This design was run with modified .lib files in place of the original ASAP7 PDK's. Gate delays, capacitances and power were changed (see the excerpt below), so these are not the results of the original ASAP7. The PDK's .lef, .gds and wire RC files are unchanged.

--- src/rtl/crypt_mode_framer.sv ---
// rtl/crypt_mode_framer.sv - byte-to-block framer with PKCS#7 padding and ECB/CBC chaining
module crypt_mode_framer #(
    parameter int BLOCK_BYTES = 8,
    parameter bit PAD_ENABLE  = 1'b1
) (
    input  logic                       clk,
    input  logic                       rst_n,
    input  logic                       mode_cbc,
    input  logic [8*BLOCK_BYTES-1:0]   iv,
    input  logic [7:0]                 s_axis_tdata,
    input  logic                       s_axis_tvalid,
    output logic                       s_axis_tready,
    input  logic                       s_axis_tlast,
    output logic [8*BLOCK_BYTES-1:0]   c_m_axis_tdata,
    output logic                       c_m_axis_tvalid,
    input  logic                       c_m_axis_tready,
    input  logic [8*BLOCK_BYTES-1:0]   c_s_axis_tdata,
    input  logic                       c_s_axis_tvalid,
    output logic                       c_s_axis_tready,
    output logic [7:0]                 m_axis_tdata,
    output logic                       m_axis_tvalid,
    input  logic                       m_axis_tready,
    output logic                       m_axis_tlast,
    output logic                       busy
);
    localparam int BW = 8 * BLOCK_BYTES;
    localparam int CW = $clog2(BLOCK_BYTES);

    typedef enum logic [2:0] {ASSEMBLE, PAD, ISSUE, WAIT_CT, EMIT} state_t;

    state_t          state;
    logic [CW-1:0]   count;
    logic [CW-1:0]   out_idx;
    logic [BW-1:0]   blk;
    logic [BW-1:0]   chain;
    logic [BW-1:0]   shreg;
    logic            cbc;
    logic            msg_start;
    logic            last_blk;
    logic            pad_pending;
    logic            s_rdy;
    logic            c_m_valid;
    logic [BW-1:0]   c_m_data;
    logic            c_s_rdy;
    logic            m_valid;
    logic            m_last;

    logic [7:0]      pad_byte;
    logic [BW-1:0]   asm_blk;
    logic [BW-1:0]   pad_blk;
    logic            cbc_eff;
    logic [BW-1:0]   chain_eff;
    logic [BW-1:0]   asm_ct;
    logic            last_byte;
    logic            out_final;

    // The first byte of a message must see the freshly sampled mode/iv, not the stale chain.
    always_comb begin
        pad_byte  = PAD_ENABLE ? 8'(BLOCK_BYTES - 1 - int'(count)) : 8'h00;
        asm_blk   = blk;
        pad_blk   = '0;
        for (int i = 0; i < BLOCK_BYTES; i++) begin
            pad_blk[8*i +: 8] = 8'(BLOCK_BYTES);
            if (i == int'(count))
                asm_blk[8*i +: 8] = s_axis_tdata;
            else if (s_axis_tlast && i > int'(count))
                asm_blk[8*i +: 8] = pad_byte;
        end
        cbc_eff   = msg_start ? mode_cbc : cbc;
        chain_eff = msg_start ? (mode_cbc ? iv : '0) : chain;
        asm_ct    = cbc_eff ? (asm_blk ^ chain_eff) : asm_blk;
        last_byte = (count == CW'(BLOCK_BYTES - 1));
        out_final = (out_idx == CW'(BLOCK_BYTES - 1));
    end

    always_ff @(posedge clk or negedge rst_n) begin
        if (!rst_n) begin
            state       <= ASSEMBLE;
            count       <= '0;
            out_idx     <= '0;
            blk         <= '0;
            chain       <= '0;
            shreg       <= '0;
            cbc         <= 1'b0;
            msg_start   <= 1'b1;
            last_blk    <= 1'b0;
            pad_pending <= 1'b0;
            s_rdy       <= 1'b0;
            c_m_valid   <= 1'b0;
            c_m_data    <= '0;
            c_s_rdy     <= 1'b0;
            m_valid     <= 1'b0;
            m_last      <= 1'b0;
        end else begin
            case (state)
                ASSEMBLE: begin
                    s_rdy <= 1'b1;
                    if (s_rdy && s_axis_tvalid) begin
                        blk <= asm_blk;
                        if (msg_start) begin
                            cbc       <= mode_cbc;
                            chain     <= mode_cbc ? iv : '0;
                            msg_start <= 1'b0;
                        end
                        if (s_axis_tlast || last_byte) begin
                            s_rdy     <= 1'b0;
                            c_m_valid <= 1'b1;
                            c_m_data  <= asm_ct;
                            state     <= ISSUE;
                            if (s_axis_tlast && last_byte && PAD_ENABLE)
                                pad_pending <= 1'b1;
                            else if (s_axis_tlast)
                                last_blk <= 1'b1;
                        end else begin
                            count <= count + 1'b1;
                        end
                    end
                end
                PAD: begin
                    blk       <= pad_blk;
                    c_m_data  <= cbc ? (pad_blk ^ chain) : pad_blk;
                    c_m_valid <= 1'b1;
                    state     <= ISSUE;
                end
                ISSUE: begin
                    if (c_m_axis_tready) begin
                        c_m_valid <= 1'b0;
                        c_s_rdy   <= 1'b1;
                        state     <= WAIT_CT;
                    end
                end
                WAIT_CT: begin
                    if (c_s_axis_tvalid) begin
                        shreg   <= c_s_axis_tdata;
                        if (cbc)
                            chain <= c_s_axis_tdata;
                        c_s_rdy <= 1'b0;
                        m_valid <= 1'b1;
                        m_last  <= 1'b0;
                        out_idx <= '0;
                        state   <= EMIT;
                    end
                end
                EMIT: begin
                    if (m_axis_tready) begin
                        if (out_final) begin
                            m_valid <= 1'b0;
                            m_last  <= 1'b0;
                            if (pad_pending) begin
                                pad_pending <= 1'b0;
                                last_blk    <= 1'b1;
                                state       <= PAD;
                            end else begin
                                if (last_blk) begin
                                    last_blk  <= 1'b0;
                                    msg_start <= 1'b1;
                                end
                                count <= '0;
                                s_rdy <= 1'b1;
                                state <= ASSEMBLE;
                            end
                        end else begin
                            shreg   <= shreg >> 8;
                            out_idx <= out_idx + 1'b1;
                            m_last  <= last_blk && (out_idx == CW'(BLOCK_BYTES - 2));
                        end
                    end
                end
                default: state <= ASSEMBLE;
            endcase
        end
    end

    assign s_axis_tready   = s_rdy;
    assign c_m_axis_tdata  = c_m_data;
    assign c_m_axis_tvalid = c_m_valid;
    assign c_s_axis_tready = c_s_rdy;
    assign m_axis_tdata    = shreg[7:0];
    assign m_axis_tvalid   = m_valid;
    assign m_axis_tlast    = m_last;
    assign busy            = !(state == ASSEMBLE && count == '0 && msg_start);

endmodule

--- config.mk ---
export PLATFORM = asap7
export DESIGN_NAME = crypt_mode_framer
export DESIGN_NICKNAME = d
export VERILOG_FILES = /design/src/rtl/crypt_mode_framer.sv
export SDC_FILE = /design/constraint.sdc
export NUM_CORES = 1
export LEC_CHECK = 0
export BUFFER_PORTS_ARGS = -buffer_cell BUFx2_ASAP7_75t_R
export CAP_MARGIN = 30
export CORE_AREA = 1.5 1.5 25.9 26.1
export CORNER = WC
export DETAILED_ROUTE_END_ITERATION = 8
export DIE_AREA = 0 0 27.4 27.6
export PLACE_DENSITY = 0.68
export SKIP_LAST_GASP = 1
export SLEW_MARGIN = 20
export SYNTH_ARGS = -nofsm -noshare
export SYNTH_HDL_FRONTEND = slang
export SYNTH_SLANG_ARGS = --single-unit
export TNS_END_PERCENT = 50
export WC_NLDM_LIB_FILES = /design/modified/asap7sc7p5t_AO_RVT_SS_nldm_211120.lib /design/modified/asap7sc7p5t_INVBUF_RVT_SS_nldm_220122.lib /design/modified/asap7sc7p5t_OA_RVT_SS_nldm_211120.lib /design/modified/asap7sc7p5t_SIMPLE_RVT_SS_nldm_211120.lib /design/modified/asap7sc7p5t_SEQ_RVT_SS_nldm_220123.lib
--- constraint.sdc ---
# times in ps, capacitances in fF
create_clock -name clk -period 730 [get_ports clk]
set_input_delay 36.5 -clock clk [delete_from_list [all_inputs] [get_ports clk]]
set_output_delay 36.5 -clock clk [all_outputs]
set_load 2 [all_outputs]
--- asap7_excerpts/config.mk ---
# Some lines of asap7/config.mk
# A value set with ?= is a default, which the design's own settings replace.
export DONT_USE_CELLS          = *x1p*_ASAP7* *xp*_ASAP7*
export DONT_USE_CELLS          += SDF* ICG*
export PLACE_DENSITY ?= 0.60
export MIN_ROUTING_LAYER       ?= M2
export MIN_CLK_ROUTING_LAYER   ?= M4
export MAX_ROUTING_LAYER       ?= M7
--- asap7_excerpts/tech.lef ---
# Some lines of asap7/lef/asap7_tech_1x_201209.lef
LAYER M2
  TYPE ROUTING ;
  DIRECTION HORIZONTAL ;
  WIDTH 0.018 ;
  PITCH 0.045 0.036 ;
END M2
LAYER M3
  TYPE ROUTING ;
  DIRECTION VERTICAL ;
  PITCH 0.036 ;
  WIDTH 0.018 ;
END M3
LAYER M4
  TYPE ROUTING ;
  DIRECTION HORIZONTAL ;
  PITCH 0.048 ;
  WIDTH 0.024 ;
END M4
LAYER M5
  TYPE ROUTING ;
  DIRECTION VERTICAL ;
  PITCH 0.048 ;
  WIDTH 0.024 ;
END M5
LAYER M6
  TYPE ROUTING ;
  DIRECTION HORIZONTAL ;
  PITCH 0.064 ;
  WIDTH 0.032 ;
END M6
LAYER M7
  TYPE ROUTING ;
  DIRECTION VERTICAL ;
  PITCH 0.064 ;
  WIDTH 0.032 ;
  TYPE ROUTING ;
  DIRECTION VERTICAL ;
END M7
# Some lines of asap7/lef/asap7sc7p5t_28_R_1x_220121a.lef
SITE asap7sc7p5t
  CLASS CORE ;
  SIZE 0.054 BY 0.270 ;
END asap7sc7p5t
--- asap7_excerpts/setRC.tcl ---
# Some lines of asap7/setRC.tcl
# kohm/um and fF/um, for estimates until the routed wires are extracted.
set_layer_rc -layer M2 -resistance 4.62311E-02 -capacitance 1.84542E-01
set_layer_rc -layer M3 -resistance 3.63251E-02 -capacitance 1.53955E-01
set_layer_rc -layer M4 -resistance 2.03083E-02 -capacitance 1.89434E-01
set_layer_rc -layer M5 -resistance 1.93005E-02 -capacitance 1.71593E-01
set_layer_rc -layer M6 -resistance 1.18619E-02 -capacitance 1.76146E-01
set_layer_rc -layer M7 -resistance 1.25311E-02 -capacitance 1.47030E-01
set_wire_rc -signal -resistance 3.23151E-02 -capacitance 1.73323E-01
set_wire_rc -clock -resistance 5.13971E-02 -capacitance 1.44549E-01
--- asap7_excerpts/modified/cells.lib ---
/* Modified .lib (not the original ASAP7 values) */
/* An excerpt, not the whole library; the values are the modified ones that the flow read. Cells:
   for some kinds of gate, the type with the most instances after synthesis (run 1). Some cells of
   the worst setup path after layout (run 1) are included. Delay tables are given for some arcs of
   that path, cut to the rows and columns near its slews and loads. Of an arc's conditions, only
   those that set its delay on the path are kept. The other tables are samples, cut to their first
   index points. All files have the units and conditions of the first. Other cells, attributes and
   tables are omitted. */
/* /design/modified/asap7sc7p5t_AO_RVT_SS_nldm_211120.lib (modified) */
library (asap7sc7p5t_AO_RVT_SS_nldm_211120) {
  delay_model : table_lookup;
  capacitive_load_unit (1,ff);
  leakage_power_unit : "1pW";
  time_unit : "1ps";
  voltage_unit : "1V";
  nom_voltage : 0.63;
  lu_table_template (delay_template_7x7_x1) {
    variable_1 : input_net_transition;
    variable_2 : total_output_net_capacitance;
  }
  power_lut_template (power_template_7x7_x1) {
    variable_1 : input_transition_time;
    variable_2 : total_output_net_capacitance;
  }
  cell (AO21x1_ASAP7_75t_R) {
    area : 0.08748;
    leakage_power () {
      value : 973.298;
    }
    pin (Y) {
      direction : output;
      function : "(A1 * A2) + (B)";
      internal_power () {
        related_pin : "B";
        when : "(!A1 * !A2)";
        rise_power (power_template_7x7_x1) {
          index_1 ("5, 10, 20");
          index_2 ("0.72, 1.44, 2.88");
          values ( \
            "0.106512, 0.110006, 0.112676", \
            "0.103427, 0.107056, 0.109979", \
            "0.097754, 0.100965, 0.104601" \
          );
        }
      }
    }
    pin (A1) {
      direction : input;
      capacitance : 0.370444;
    }
    pin (A2) {
      direction : input;
      capacitance : 0.380341;
    }
    pin (B) {
      direction : input;
      capacitance : 0.380982;
    }
  }
  cell (AOI21x1_ASAP7_75t_R) {
    area : 0.11664;
    pin (Y) {
      direction : output;
      function : "(!A1 * !B) + (!A2 * !B)";
      timing () {
        related_pin : "B";
        timing_sense : negative_unate;
        timing_type : combinational;
        when : "(A1 * !A2)";
        cell_rise (delay_template_7x7_x1) {
          index_1 ("40, 80, 160");
          index_2 ("0.72, 1.44, 2.88");
          values ( \
            "45.9925, 56.7678, 74.4", \
            "58.1591, 72.3615, 95.7348", \
            "73.2328, 91.5769, 123.137" \
          );
        }
      }
    }
    pin (A1) {
      direction : input;
      capacitance : 0.741204;
    }
    pin (A2) {
      direction : input;
      capacitance : 0.637453;
    }
    pin (B) {
      direction : input;
      capacitance : 0.767772;
    }
  }
}
/* /design/modified/asap7sc7p5t_INVBUF_RVT_SS_nldm_220122.lib (modified) */
library (asap7sc7p5t_INVBUF_RVT_SS_nldm_211120) {
  lu_table_template (delay_template_7x7_x1) {
    variable_1 : input_net_transition;
    variable_2 : total_output_net_capacitance;
  }
  power_lut_template (power_template_7x7_x1) {
    variable_1 : input_transition_time;
    variable_2 : total_output_net_capacitance;
  }
  cell (BUFx12f_ASAP7_75t_R) {
    area : 0.26244;
    pin (Y) {
      direction : output;
      function : "A";
      timing () {
        related_pin : "A";
        timing_sense : positive_unate;
        timing_type : combinational;
        cell_fall (delay_template_7x7_x1) {
          index_1 ("40, 80");
          index_2 ("23.04, 46.08");
          values ( \
            "75.2086, 92.2485", \
            "92.5337, 109.888" \
          );
        }
      }
    }
    pin (A) {
      direction : input;
      capacitance : 2.30634;
    }
  }
  cell (BUFx2_ASAP7_75t_R) {
    area : 0.0729;
    leakage_power () {
      value : 1716.17;
    }
    pin (Y) {
      direction : output;
      function : "A";
      internal_power () {
        related_pin : "A";
        rise_power (power_template_7x7_x1) {
          index_1 ("5, 10, 20");
          index_2 ("1.44, 2.88, 5.76");
          values ( \
            "0.151997, 0.15892, 0.164338", \
            "0.149896, 0.156587, 0.162062", \
            "0.145272, 0.150942, 0.156723" \
          );
        }
      }
    }
    pin (A) {
      direction : input;
      capacitance : 0.53689;
    }
  }
  cell (INVx1_ASAP7_75t_R) {
    area : 0.04374;
    leakage_power () {
      value : 473.796;
    }
    pin (Y) {
      direction : output;
      function : "!A";
      timing () {
        related_pin : "A";
        timing_sense : negative_unate;
        timing_type : combinational;
        cell_rise (delay_template_7x7_x1) {
          index_1 ("5, 10");
          index_2 ("0.72, 1.44");
          values ( \
            "18.2823, 26.9069", \
            "21.5381, 30.2222" \
          );
        }
      }
    }
    pin (A) {
      direction : input;
      capacitance : 0.457225;
    }
  }
}
/* /design/modified/asap7sc7p5t_OA_RVT_SS_nldm_211120.lib (modified) */
library (asap7sc7p5t_OA_RVT_SS_nldm_211120) {
  lu_table_template (delay_template_7x7_x1) {
    variable_1 : input_net_transition;
    variable_2 : total_output_net_capacitance;
  }
  cell (OA211x2_ASAP7_75t_R) {
    area : 0.11664;
    leakage_power () {
      value : 1077.47;
    }
    pin (Y) {
      direction : output;
      function : "(A1 * B * C) + (A2 * B * C)";
      timing () {
        related_pin : "B";
        timing_sense : positive_unate;
        timing_type : combinational;
        when : "(A1 * A2 * C)";
        cell_fall (delay_template_7x7_x1) {
          index_1 ("80, 160");
          index_2 ("1.44, 2.88");
          values ( \
            "158.796, 170.844", \
            "210.035, 223.29" \
          );
        }
      }
    }
    pin (A1) {
      direction : input;
      capacitance : 0.371065;
    }
    pin (A2) {
      direction : input;
      capacitance : 0.39475;
    }
    pin (B) {
      direction : input;
      capacitance : 0.299252;
    }
    pin (C) {
      direction : input;
      capacitance : 0.307628;
    }
  }
}
/* /design/modified/asap7sc7p5t_SIMPLE_RVT_SS_nldm_211120.lib (modified) */
library (asap7sc7p5t_SIMPLE_RVT_SS_nldm_211120) {
  lu_table_template (delay_template_7x7_x1) {
    variable_1 : input_net_transition;
    variable_2 : total_output_net_capacitance;
  }
  cell (AND3x1_ASAP7_75t_R) {
    area : 0.08748;
    leakage_power () {
      value : 889.602;
    }
    pin (Y) {
      direction : output;
      function : "(A * B * C)";
      timing () {
        related_pin : "C";
        timing_sense : positive_unate;
        timing_type : combinational;
        cell_fall (delay_template_7x7_x1) {
          index_1 ("20, 40");
          index_2 ("0.72, 1.44");
          values ( \
            "50.7064, 58.1832", \
            "62.719, 70.2527" \
          );
        }
      }
    }
    pin (A) {
      direction : input;
      capacitance : 0.422474;
    }
    pin (B) {
      direction : input;
      capacitance : 0.393572;
    }
    pin (C) {
      direction : input;
      capacitance : 0.392964;
    }
  }
  cell (NAND2x1_ASAP7_75t_R) {
    area : 0.08748;
    leakage_power () {
      value : 785.323;
    }
    pin (Y) {
      direction : output;
      function : "(!A) + (!B)";
      timing () {
        related_pin : "A";
        timing_sense : negative_unate;
        timing_type : combinational;
        cell_rise (delay_template_7x7_x1) {
          index_1 ("5, 10, 20");
          index_2 ("0.72, 1.44, 2.88");
          values ( \
            "19.927, 26.2456, 38.6165", \
            "22.1158, 28.4886, 40.9109", \
            "26.8253, 33.1595, 45.5821" \
          );
        }
      }
    }
    pin (A) {
      direction : input;
      capacitance : 0.749168;
    }
    pin (B) {
      direction : input;
      capacitance : 0.7488;
    }
  }
  cell (NOR2x1_ASAP7_75t_R) {
    area : 0.08748;
    leakage_power () {
      value : 703.316;
    }
    pin (Y) {
      direction : output;
      function : "(!A * !B)";
      timing () {
        related_pin : "A";
        timing_sense : negative_unate;
        timing_type : combinational;
        cell_rise (delay_template_7x7_x1) {
          index_1 ("5, 10, 20");
          index_2 ("0.72, 1.44, 2.88");
          values ( \
            "14.5025, 19.3386, 28.9052", \
            "16.1999, 21.0719, 30.6778", \
            "19.1383, 24.0467, 33.7111" \
          );
        }
      }
    }
    pin (A) {
      direction : input;
      capacitance : 1.00602;
    }
    pin (B) {
      direction : input;
      capacitance : 1.02255;
    }
  }
  cell (OR3x1_ASAP7_75t_R) {
    area : 0.08748;
    leakage_power () {
      value : 973.409;
    }
    pin (Y) {
      direction : output;
      function : "(A) + (B) + (C)";
      timing () {
        related_pin : "A";
        timing_sense : positive_unate;
        timing_type : combinational;
        cell_rise (delay_template_7x7_x1) {
          index_1 ("5, 10, 20");
          index_2 ("0.72, 1.44");
          values ( \
            "21.1759, 26.5405", \
            "23.0956, 28.4866", \
            "26.924, 32.2864" \
          );
        }
      }
    }
    pin (A) {
      direction : input;
      capacitance : 0.593113;
    }
    pin (B) {
      direction : input;
      capacitance : 0.551775;
    }
    pin (C) {
      direction : input;
      capacitance : 0.552338;
    }
  }
  cell (TIEHIx1_ASAP7_75t_R) {
    area : 0.04374;
    leakage_power () {
      value : 1.11723;
    }
    pin (H) {
      direction : output;
      function : "1";
    }
  }
  cell (XNOR2x2_ASAP7_75t_R) {
    area : 0.16038;
    leakage_power () {
      value : 2000.78;
    }
    pin (Y) {
      direction : output;
      function : "(A * B) + (!A * !B)";
      timing () {
        related_pin : "A";
        timing_sense : positive_unate;
        timing_type : combinational;
        when : "B";
        cell_rise (delay_template_7x7_x1) {
          index_1 ("5, 10, 20");
          index_2 ("1.44, 2.88");
          values ( \
            "60.2624, 71.3839", \
            "62.7634, 73.8887", \
            "67.6925, 78.7975" \
          );
        }
      }
    }
    pin (A) {
      direction : input;
      capacitance : 0.983388;
    }
    pin (B) {
      direction : input;
      capacitance : 0.936082;
    }
  }
}
/* /design/modified/asap7sc7p5t_SEQ_RVT_SS_nldm_220123.lib (modified) */
library (asap7sc7p5t_SEQ_RVT_SS_nldm_220123) {
  lu_table_template (delay_template_7x7) {
    variable_1 : input_net_transition;
    variable_2 : total_output_net_capacitance;
  }
  power_lut_template (passive_power_template_7x1) {
    variable_1 : input_transition_time;
  }
  cell (DFFASRHQNx1_ASAP7_75t_R) {
    area : 0.37908;
    leakage_power () {
      value : 2843.12;
    }
    pin (QN) {
      direction : output;
      function : "IQN";
      timing () {
        related_pin : "CLK";
        timing_sense : non_unate;
        timing_type : rising_edge;
        cell_fall (delay_template_7x7) {
          index_1 ("10, 20, 40");
          index_2 ("2.88, 5.76");
          values ( \
            "135.36, 161.646", \
            "140.074, 166.372", \
            "148.924, 175.204" \
          );
        }
      }
    }
    pin (CLK) {
      direction : input;
      capacitance : 0.420963;
      internal_power () {
        when : "(!D * !RESETN * !SETN * !QN)";
        rise_power (passive_power_template_7x1) {
          index_1 ("5, 10");
          values ( \
            "0.212268, 0.210696" \
          );
        }
      }
    }
    pin (D) {
      direction : input;
      capacitance : 0.511977;
    }
    pin (RESETN) {
      direction : input;
      capacitance : 0.682904;
    }
    pin (SETN) {
      direction : input;
      capacitance : 0.995618;
    }
    ff (IQN,IQNN) {
      clear : "!SETN";
      clocked_on : "CLK";
      next_state : "!D";
      preset : "!RESETN";
    }
  }
}
Results with the modified .lib:
**Cells and area after synthesis (run 1), for the excerpt's cell types**

Cells by type:

| cell | count | total area (µm²) |
|---|---|---|
| DFFASRHQNx1 | 274 | 103.868 |
| BUFx2 | 274 | 19.975 |
| INVx1 | 211 | 9.229 |
| AO21x1 | 172 | 15.047 |
| OR3x1 | 106 | 9.273 |
| AND3x1 | 96 | 8.398 |
| NAND2x1 | 82 | 7.173 |
| OA211x2 | 77 | 8.981 |
| AOI21x1 | 69 | 8.048 |
| XNOR2x2 | 54 | 8.661 |
| NOR2x1 | 17 | 1.487 |
| TIEHIx1 | 1 | 0.044 |
| types not in the excerpt (27) | 584 | 64.619 |
| all cells | 2017 | 264.802 |

**Worst setup path after layout (run 1), arc by arc**

Loads are pin plus wire capacitance. Wire resistance can move a delay away from a plain table lookup.

- Kind: reg-to-reg
- Clock arrival at the launching flip-flop: 230.7 ps

Arc by arc:

| cell | pins | edge in and out | wire delay to the input (ps) | slew at the input (ps) | fanout | load capacitance (fF) | cell delay (ps) | arrival at the output (ps) |
|---|---|---|---|---|---|---|---|---|
| DFFASRHQNx1 | CLK -> QN | rise -> fall | 0.0 | 39.0 | 3 | 3.18 | 151.1 | 381.8 |
| AND2x4 | A -> Y | fall -> fall | 0.3 | 81.3 | 5 | 3.10 | 98.4 | 480.5 |
| AND3x1 | C -> Y | fall -> fall | 0.4 | 33.1 | 2 | 1.43 | 65.9 | 546.8 |
| AO21x2 | A1 -> Y | fall -> fall | 0.1 | 38.7 | 1 | 2.48 | 95.0 | 641.9 |
| BUFx12f | A -> Y | fall -> fall | 0.2 | 43.6 | 57 | 29.04 | 68.9 | 711.0 |
| OA211x2 | B -> Y | fall -> fall | 31.8 | 115.2 | 1 | 0.92 | 176.8 | 919.7 |
| AOI21x1 | B -> Y | fall -> rise | 0.1 | 46.5 | 1 | 0.82 | 49.5 | 969.3 |

- Data arrival time: 969.4 ps
- Data required time: 898.3 ps
- Setup slack: -71.0 ps

Results with the modified .lib:
==> impl_metrics.ini, run 1 <==
[outcome]
status = finished, violations left
failed_checks = negative hold slack, negative setup slack

[cts]
clockRootBuffer = BUFx8
clk_pin_slew_ps = 39
cts_made_buffers = 18
cts.sinks = 274
tritoncts = built
clk_latency_ps = 233
htreeDepth = 1
cts_buffer_depth = 3

[placed_design]
io_buffers = 221
place.detailed.hpwl_um = 5650
gp_congestion = 0.624
placed_cell_area_um2 = 287

[finish]
utilization_pct = 53.9
n_antenna_cell = 0
drive_gt1_share_pct = 40.4
area_growth_syn_to_layout_pct = 20.5
seq_area_um2 = 104
finalNetCount = 2700
final_common_cell = BUFx2
finish.instance_area_um2 = 319
multi_input_area_um2 = 126
fillCellCount = 3003
layout_common_cells = BUFx2 (470), DFFASRHQNx1 (274), TIEHIx1 (274), INVx1 (204), AO21x1 (169)

[sta]
skew_ps = 20.2
grt_setup_unrepaired = yes
finalHoldViolCount = 1
slew_violations = 0
worst_pin_slew_ps = 246
setup_viol = 218
fin_ws_ps = -71.0
timing.fmax_mhz = 1250
slew_headroom_pct = 23.2
fin_crit_sh_pct = 110
fin_crit_ps = 801
whs_ps = -4.93

[grt]
grt_overflow = 0
track_usage_pct = 12.7
grt_pass1_vias = 19316
grt_start_max_net_pins = 71
grt_pass1_wl_um = 12000

[yosys]
ys_ff_latch = 274
ys_types = 39
syn_area_um2 = 265
ys_seq_area_share_pct = 39.2
syn_area_per_cell_um2 = 0.131
synth.area.top_cells = DFFASRHQNx1 (39%), BUFx2 (7.5%), AO21x1 (5.7%)
synth_top_area_share_pct = 39.2
netlist_instances = 2017
yosys.area.top_type = DFFASRHQNx1
yosysWarnings = 1

[die]
initial_core_util_pct = 44.7
core_um2 = 592
fp.dieW_um = 27.4
dieArea_um2 = 756
rows = 90
die_height_um = 27.6
ios = 222

[detailed_routing]
dr.pass1.iters = 5
dr_total_vias = 22586
drc = 0
wl_um = 8410
drt_iter0_markers = 698
viasPerCell = 8.23
wl_per_cell_um = 3.06
final_antenna_net_count = 0

[worst_hold_path]
worst_hold_path_type = in -> reg

[critical_path]
endpoint_kind = flip-flop
r2r_setup_slack_ps = -71
crit_path_max_fanout = 57
cp_data_required_time_ps = 898
cp.arrival_ps = 969
worst-setup-path-type = reg -> reg
critPathLaunchType = flip-flop

[pwr]
cellLeakagePower_nw = 2610
cellPowerDensity_mw_per_mm2 = 7780
max-vdd-ir-drop_mv = 3.01

[run]
cap_violations = 0
==> registers in the layout, summed over array words and instances, names as in the netlist <==
name,count
m_axis_tlast,1
c_s_axis_tready,1
m_axis_tvalid,1
shreg,64
c_m_axis_tdata,64
chain,64
s_axis_tready,1
count,3
pad_pending,1
blk,64
last_blk,1
msg_start,1
cbc,1
out_idx,3
state,3
c_m_axis_tvalid,1
==> synthesized netlist by cell type (all sizes together) <==
master and n:
OA21 73, NAND2 82, OA211 77, OR4 22, BUF 346, OA31 5, AND2 87, OR3 107
AO221 12, OAI21 25, INV 214, TIEHI 1, AO22 8, OA22 22, OA222 3, NOR2 17
AND3 96, OR5 3, NOR3 6, AND4 15, OR2 64, AO21 172, AO32 110, AOI211 7
AOI21 69, DFFASRHQN 274, AOI22 4, AOI221 2, AO211 1, NAND3 1, XNOR2 54, OAI22 37
AO31 1
==> final cells by class <==
cell class / instances / share of cell area (%)
well taps: 180 / 1.65
repair buffers: 591 / 17.3
tie cells: 274 / 3.76
inverters: 214 / 3.03
flip-flops and latches: 274 / 32.6
multi-input cells: 1183 / 39.4
clock inverters: 8 / 0.288
clock buffers: 22 / 1.94
==> final timing paths <==
path                                         start         to  cells past startpoint
worst max-delay path                      state[0]   shreg[5]                      6
max in group asynchronous                    rst_n  msg_start                      5
worst min register to register           shreg[37]  shreg[37]                      1
min in group asynchronous                    rst_n   shreg[6]                      5
worst min-delay path            c_s_axis_tdata[63]  shreg[63]                      4
worst max register to register            state[0]   shreg[5]                      6
==> worst max-delay path: stages, from the launching register on <==
cell	delay (ps)
DFFASRHQNx1	151
AND2x4	98
AND3x1	66
AO21x2	95
BUFx12f	69
OA211x2	177
AOI21x1	50
==> repair_timing <==
item | CTS | global route
pin swaps | 17 | 28
setup endpoints to repair | 218 | 260
hold endpoints to repair | 217 | 1
hold buffers | 157 | 1
setup buffers | 17 | 31
cloned | 17 | 4
==> logic make-up (layout without fill, tap and decap cells) <==
group	Yosys count	after routing	share of synthesized area (%)
AOI/OAI and AO/OA	628	628	26.8
buffers and inverters	560	835	13.7
and+or+nand+nor	500	501	17.0
DFF	274	274	39.2
xor gates and xnor gates	54	54	3.27
other	1	274	0.0165
==> through the flow <==
stage	TNS (ps)	setup WS, ps	total power, mW	instances	hold WS (ps)
3_3_place_gp	-5083	-78.8	2.00	2488	85.7
3_5_place_dp	-6028	-95.6	2.01	2488	85.8
6_report	-9728	-71.0	2.48	2746	-4.93
4_1_cts	-7212	-61.3	2.41	2709	0.0655
5_1_grt	-11673	-76.6	2.55	2746	0.165
2_1_floorplan	-1728	-17.2	1.91	2290	-18.3
==> report_power, final <==
part	switching, mW	total, mW	internal (mW)
clock network	0.130	0.291	0.161
logic	0.647	1.58	0.933
registers	0.0637	0.610	0.546
==> layer usage <==
metal,GRT usage (%),vias up,routed length [um]
M7,0,-,0
M6,0,0,0
M5,3.40,0,364
M4,3.93,256,1330
M3,25.4,2348,4020
M2,29.2,12340,2690
M1,-,7642,-
Note: power is estimated with default switching activity, not from simulation.
==> run 2: changes to the inputs <==
BUFFER_PORTS_ARGS = not set   (was -buffer_cell BUFx2_ASAP7_75t_R)
CTS_BUF_LIST = BUFx16f_ASAP7_75t_R   (was not set)
DONT_BUFFER_PORTS = 1   (was not set)
PLACE_DENSITY = not set   (was 0.68)
Results with the modified .lib:
==> impl_metrics.ini, run 2 (synthesized netlist as in run 1, its figures left out) <==
[cts]
clk_latency_ps = 183
tritoncts = built
cts.sinks = 274
clk_pin_slew_ps = 35
clockRootBuffer = BUFx16f
cts_buffer_depth = 3
cts_made_buffers = 18
htreeDepth = 1

[sta]
grt_setup_unrepaired = yes
finalHoldViolCount = 0
slew_headroom_pct = 5.31
fin_crit_sh_pct = 107
skew_ps = 17.9
slew_violations = 0
setup-tns-final_ps = -4800
fin_crit_ps = 784
setup_viol = 200
timing.fmax_mhz = 1270
fin_ws_ps = -54.4
worst_pin_slew_ps = 303

[pwr]
cellPowerDensity_mw_per_mm2 = 7870
cellLeakagePower_nw = 2190
power.total_mw = 2.33
max-vdd-ir-drop_mv = 4.19

[detailed_routing]
wl_um = 8130
drc = 0
final_antenna_net_count = 0
m3WireLength_um = 3870
dr_wl_m4_um = 1090
dr_total_vias = 21277
drt_iter0_markers = 742
wl_m2_um = 2840
wl_per_cell_um = 3.27
viasPerCell = 8.56
dr.pass1.iters = 4

[critical_path]
path_buf_inv = 1
cp_data_required_time_ps = 857
critPathLaunchType = flip-flop
crit_path_max_fanout = 57
worst-setup-path-type = reg -> reg
cp.arrival_ps = 911
endpoint_kind = flip-flop
cp_top_family = compound AO/OA/AOI/OAI gates
crit_path_top_delay_cell = OA211x2
critical_path.cell_chain = AND2x4, AND3x1, AO21x2, BUFx12f, OA211x2, AOI21x1
slowest_delay_ps = 176
r2r_setup_slack_ps = -54

[grt]
grt_overflow = 0
track_usage_pct = 12.2
grt_pass1_wl_um = 11500
grt_pass1_vias = 17645
grt_start_max_net_pins = 275

[finish]
layout_common_cells = DFFASRHQNx1 (274), TIEHIx1 (274), BUFx2 (245), INVx1 (208), AO21x1 (170)
finalNetCount = 2440
area_growth_syn_to_layout_pct = 11.6
fillCellCount = 3018
n_antenna_cell = 0
seq_area_um2 = 104
drive_gt1_share_pct = 33.5
multi_input_area_um2 = 126

[die]
rows = 90
fp.dieW_um = 27.4
dieArea_um2 = 756
core_um2 = 592
die_height_um = 27.6
initial_core_util_pct = 44.7
ios = 222

[placed_design]
io_buffers = 0
place.detailed.hpwl_um = 5470
pre_cts_slack_ps = -57.2
gp_congestion = 0.588

[outcome]
failed_checks = negative setup slack
status = finished, violations left

[run]
cap_violations = 0

[worst_hold_path]
worst_hold_path_type = in -> async
run 2: changes by cell type in the layout (fill, tap and decap cells not counted), sizes merged:
cell     delta
BUF       -264
INV         +4
AO21        +1
CKINVDC     -1
run 2: timing repair:
action / CTS / global route
pin swaps: 14 / 37
setup buffers: 16 / 7
gates resized for setup: 53 / 11
cloned: 8 / 5
endpoints found under the setup margin: 197 / 245
hold endpoints to repair: 455 / 202
hold buffers: 170 / 3
run 2: area by class of cell:
type | instances | area share (%)
multi-input combinational | 1184 | 42.5
sequential | 274 | 35.1
timing repair buffer | 330 | 10.9
tie | 274 | 4.05
inverter | 214 | 3.25
clock buffer | 19 | 2.06
tap | 180 | 1.78
clock inverter | 11 | 0.271
run 2: worst register-to-register path, stage delays in order (launching register included):
cell,delay (ps)
DFFASRHQNx1,154
AND2x4,98
AND3x1,66
AO21x2,93
BUFx12f,70
OA211x2,202
AOI21x1,48
run 2: stage by stage:
stage                     util [%]  instance area [um^2]  hold slack [ps]  instances
final                         50.0                   296             7.47       2486
after global routing          50.0                   296             5.01       2486
after floorplan                  -                   277            -18.3       2290
after global placement        45.4                   269             10.5       2245
after detailed placement      45.4                   269             9.95       2245
after CTS                     49.4                   292             -194       2469
run 2: final timing paths:
path	start	to	cells past startpoint
setup / recovery	state[0]	shreg[6]	6
hold / removal	rst_n	shreg[52]	3
setup reg to reg	state[0]	shreg[6]	6
hold reg to reg	shreg[39]	shreg[39]	1
max in group asynchronous	rst_n	chain[19]	4
min in group clk	iv[11]	c_m_axis_tdata[11]	3
run 2: power by group:
part	internal, mW	switching (mW)	total, mW
Clock	0.160	0.130	0.290
Sequential	0.546	0.0638	0.611
Combinational	0.824	0.602	1.43
run 2: layer usage:
| metal | share of wire [%] | global-route usage, % |
|---|---|---|
| M3 | 48 | 24.3 |
| M4 | 13 | 3.23 |
| M7 | 0.16 | 0.185 |
| M5 | 3.8 | 3.00 |
| M2 | 35 | 28.9 |
| M6 | 0.15 | 0.185 |
==> run 3: changes to the inputs <==
CTS_BUF_LIST = not set   (was BUFx16f_ASAP7_75t_R)
TNS_END_PERCENT = not set   (was 50)
Results with the modified .lib:
==> impl_metrics.ini, run 3 (synthesized netlist as in run 1, its figures left out) <==
[outcome]
failed_checks = negative setup slack
status = finished, violations left

[cts]
tritoncts = built
clk_pin_slew_ps = 43
clockRootBuffer = BUFx8
cts_buffer_depth = 3
cts.sinks = 274
htreeDepth = 1
cts_made_buffers = 18
clk_latency_ps = 235

[placed_design]
placed_cell_area_um2 = 270
io_buffers = 0
pre_cts_slack_ps = -61.6
placedCellCount = 2263
place.detailed.hpwl_um = 5510
gp_congestion = 0.590

[grt]
track_usage_pct = 12.7
grt_overflow = 0
grt_pass1_vias = 18793
grt_pass1_wl_um = 11900
grt_start_max_net_pins = 275

[detailed_routing]
drc = 0
m3WireLength_um = 4270
wl_per_cell_um = 3.20
wl_m2_um = 2870
wl_um = 8570
drt_iter0_markers = 666
dr_wl_m4_um = 1170
dr.pass1.iters = 5
dr_total_vias = 22171
final_antenna_net_count = 0
viasPerCell = 8.28

[finish]
final_common_cell = BUFx2
layout_common_cells = BUFx2 (408), DFFASRHQNx1 (274), TIEHIx1 (274), INVx1 (205), AO21x1 (170)
finalNetCount = 2631
area_growth_syn_to_layout_pct = 18.7
drive_gt1_share_pct = 38.7
fillCellCount = 2974
finish.instance_area_um2 = 314
finalNonFillerCells = 2679
n_antenna_cell = 0

[worst_hold_path]
holdPathStages = 4
worst_hold_path_type = in -> reg

[pwr]
p_int_mw = 1.60
cellLeakagePower_nw = 2550
comb_power_share_pct = 62.6
p_clk_share_pct = 12.5
sw_frac_of_total_pct = 34.1
cellPowerDensity_mw_per_mm2 = 7740
max-vdd-ir-drop_mv = 2.59
netSwitchingPower_uw = 829
seq_power_share_pct = 25.0

[die]
core_um2 = 592
initial_core_util_pct = 44.7
rows = 90
dieArea_um2 = 756
die_height_um = 27.6
fp.dieW_um = 27.4
ios = 222

[critical_path]
worst-setup-path-type = reg -> reg
cp_data_required_time_ps = 908
path_buf_inv = 1
crit_path_max_fanout = 82
cp_top_family = simple AND/OR/NAND/NOR gates
slowest_delay_ps = 156
path_common_cell = NAND2x1
crit_path_top_delay_cell = DFFASRHQNx1
critical_path.cell_chain = AND2x4, NAND2x1, BUFx24, NAND2x1, OA211x2, AOI21x1
endpoint_kind = flip-flop
critPathLaunchType = flip-flop
cp.arrival_ps = 981
worst-path-stages = 6
worstRegToRegCells = 6

[sta]
fin_crit_sh_pct = 110
fin_ws_ps = -72.5
grt_setup_unrepaired = yes
finalHoldViolCount = 0
slew_violations = 0
timing.fmax_mhz = 1250
worst_pin_slew_ps = 216
slew_headroom_pct = 32.6
fin_crit_ps = 803
skew_ps = 19.9
setup_viol = 192

[run]
cap_violations = 0
==> run 3: cell types whose count changed in the layout (fill, tap and decap cells not counted), moves of 5 or more <==
cell,delta
AND2x2,-5
AND2x4,+5
BUFx12f,+8
BUFx2,+163
BUFx4f,+6
BUFx6f,+12
BUFx8,+9
==> run 3: power groups by stage <==
stage,Combinational (mW),Clock (mW),Sequential (mW)
after floorplan,1.30,0,0.605
after global placement,1.32,0,0.617
after detailed placement,1.33,0,0.618
after CTS,1.43,0.303,0.607
after global routing,1.57,0.313,0.615
final,1.52,0.303,0.608
==> run 3: path summary, 6_finish.rpt <==
check | startpoint | to | slack (ps)
setup / recovery | state[1] | shreg[15] | -73
hold / removal | c_s_axis_tdata[16] | chain[16] | 8
setup reg to reg | state[1] | shreg[15] | -73
hold reg to reg | shreg[20] | shreg[20] | 118
max in group asynchronous | rst_n | msg_start | 573
min in group asynchronous | rst_n | shreg[36] | 12
==> run 3: metal layers <==
| metal | track usage [%] | vias up | part of all wire, % |
|---|---|---|---|
| M5 | 2.43 | 2 | 3.1 |
| M6 | 0 | 0 | 0 |
| M7 | 0 | - | 0 |
| M3 | 26.7 | 2038 | 50 |
| M2 | 28.8 | 12435 | 33 |
| M4 | 3.84 | 192 | 14 |
| M1 | - | 7504 | - |
==> run 3: cell type report <==
| type | instances | area, um^2 | area share, % |
|---|---|---|---|
| Clock buffer | 23 | 6.36 | 2.02 |
| Clock inverter | 9 | 1.12 | 0.357 |
| Inverter | 214 | 9.59 | 3.05 |
| Multi-Input combinational cell | 1182 | 126 | 40.0 |
| Sequential cell | 274 | 104 | 33.0 |
| Tap cell | 180 | 5.25 | 1.67 |
| Tie cell | 274 | 12.0 | 3.81 |
| Timing Repair Buffer | 523 | 50.4 | 16.0 |
==> run 3: stage by stage <==
stage               hold WS, ps  util (%)  TNS, ps  total power [mW]
floorplan                 -18.3         -    -1722              1.91
global placement           13.9      45.6    -3888              1.93
detailed placement         13.3      45.6    -4402              1.95
CTS                        -246      51.7    -4726              2.34
global route              0.597      53.1    -9904              2.50
finish                     7.57      53.1    -7311              2.43
==> run 3: worst min-delay path, delay by kind of cell <==
family / cells / cell delay (ps)
compound gates: 2 / 129
buf+inv: 2 / 109
==> run 3: timing repair <==
action                                 4_1_cts  5_1_grt
hold buffers                               320        7
gates cloned                                10        9
setup endpoints to repair                  215      239
setup buffers                               13       20
endpoints found under the hold margin      495      279
pin swaps                                   11       33
gates resized for setup                     41       58
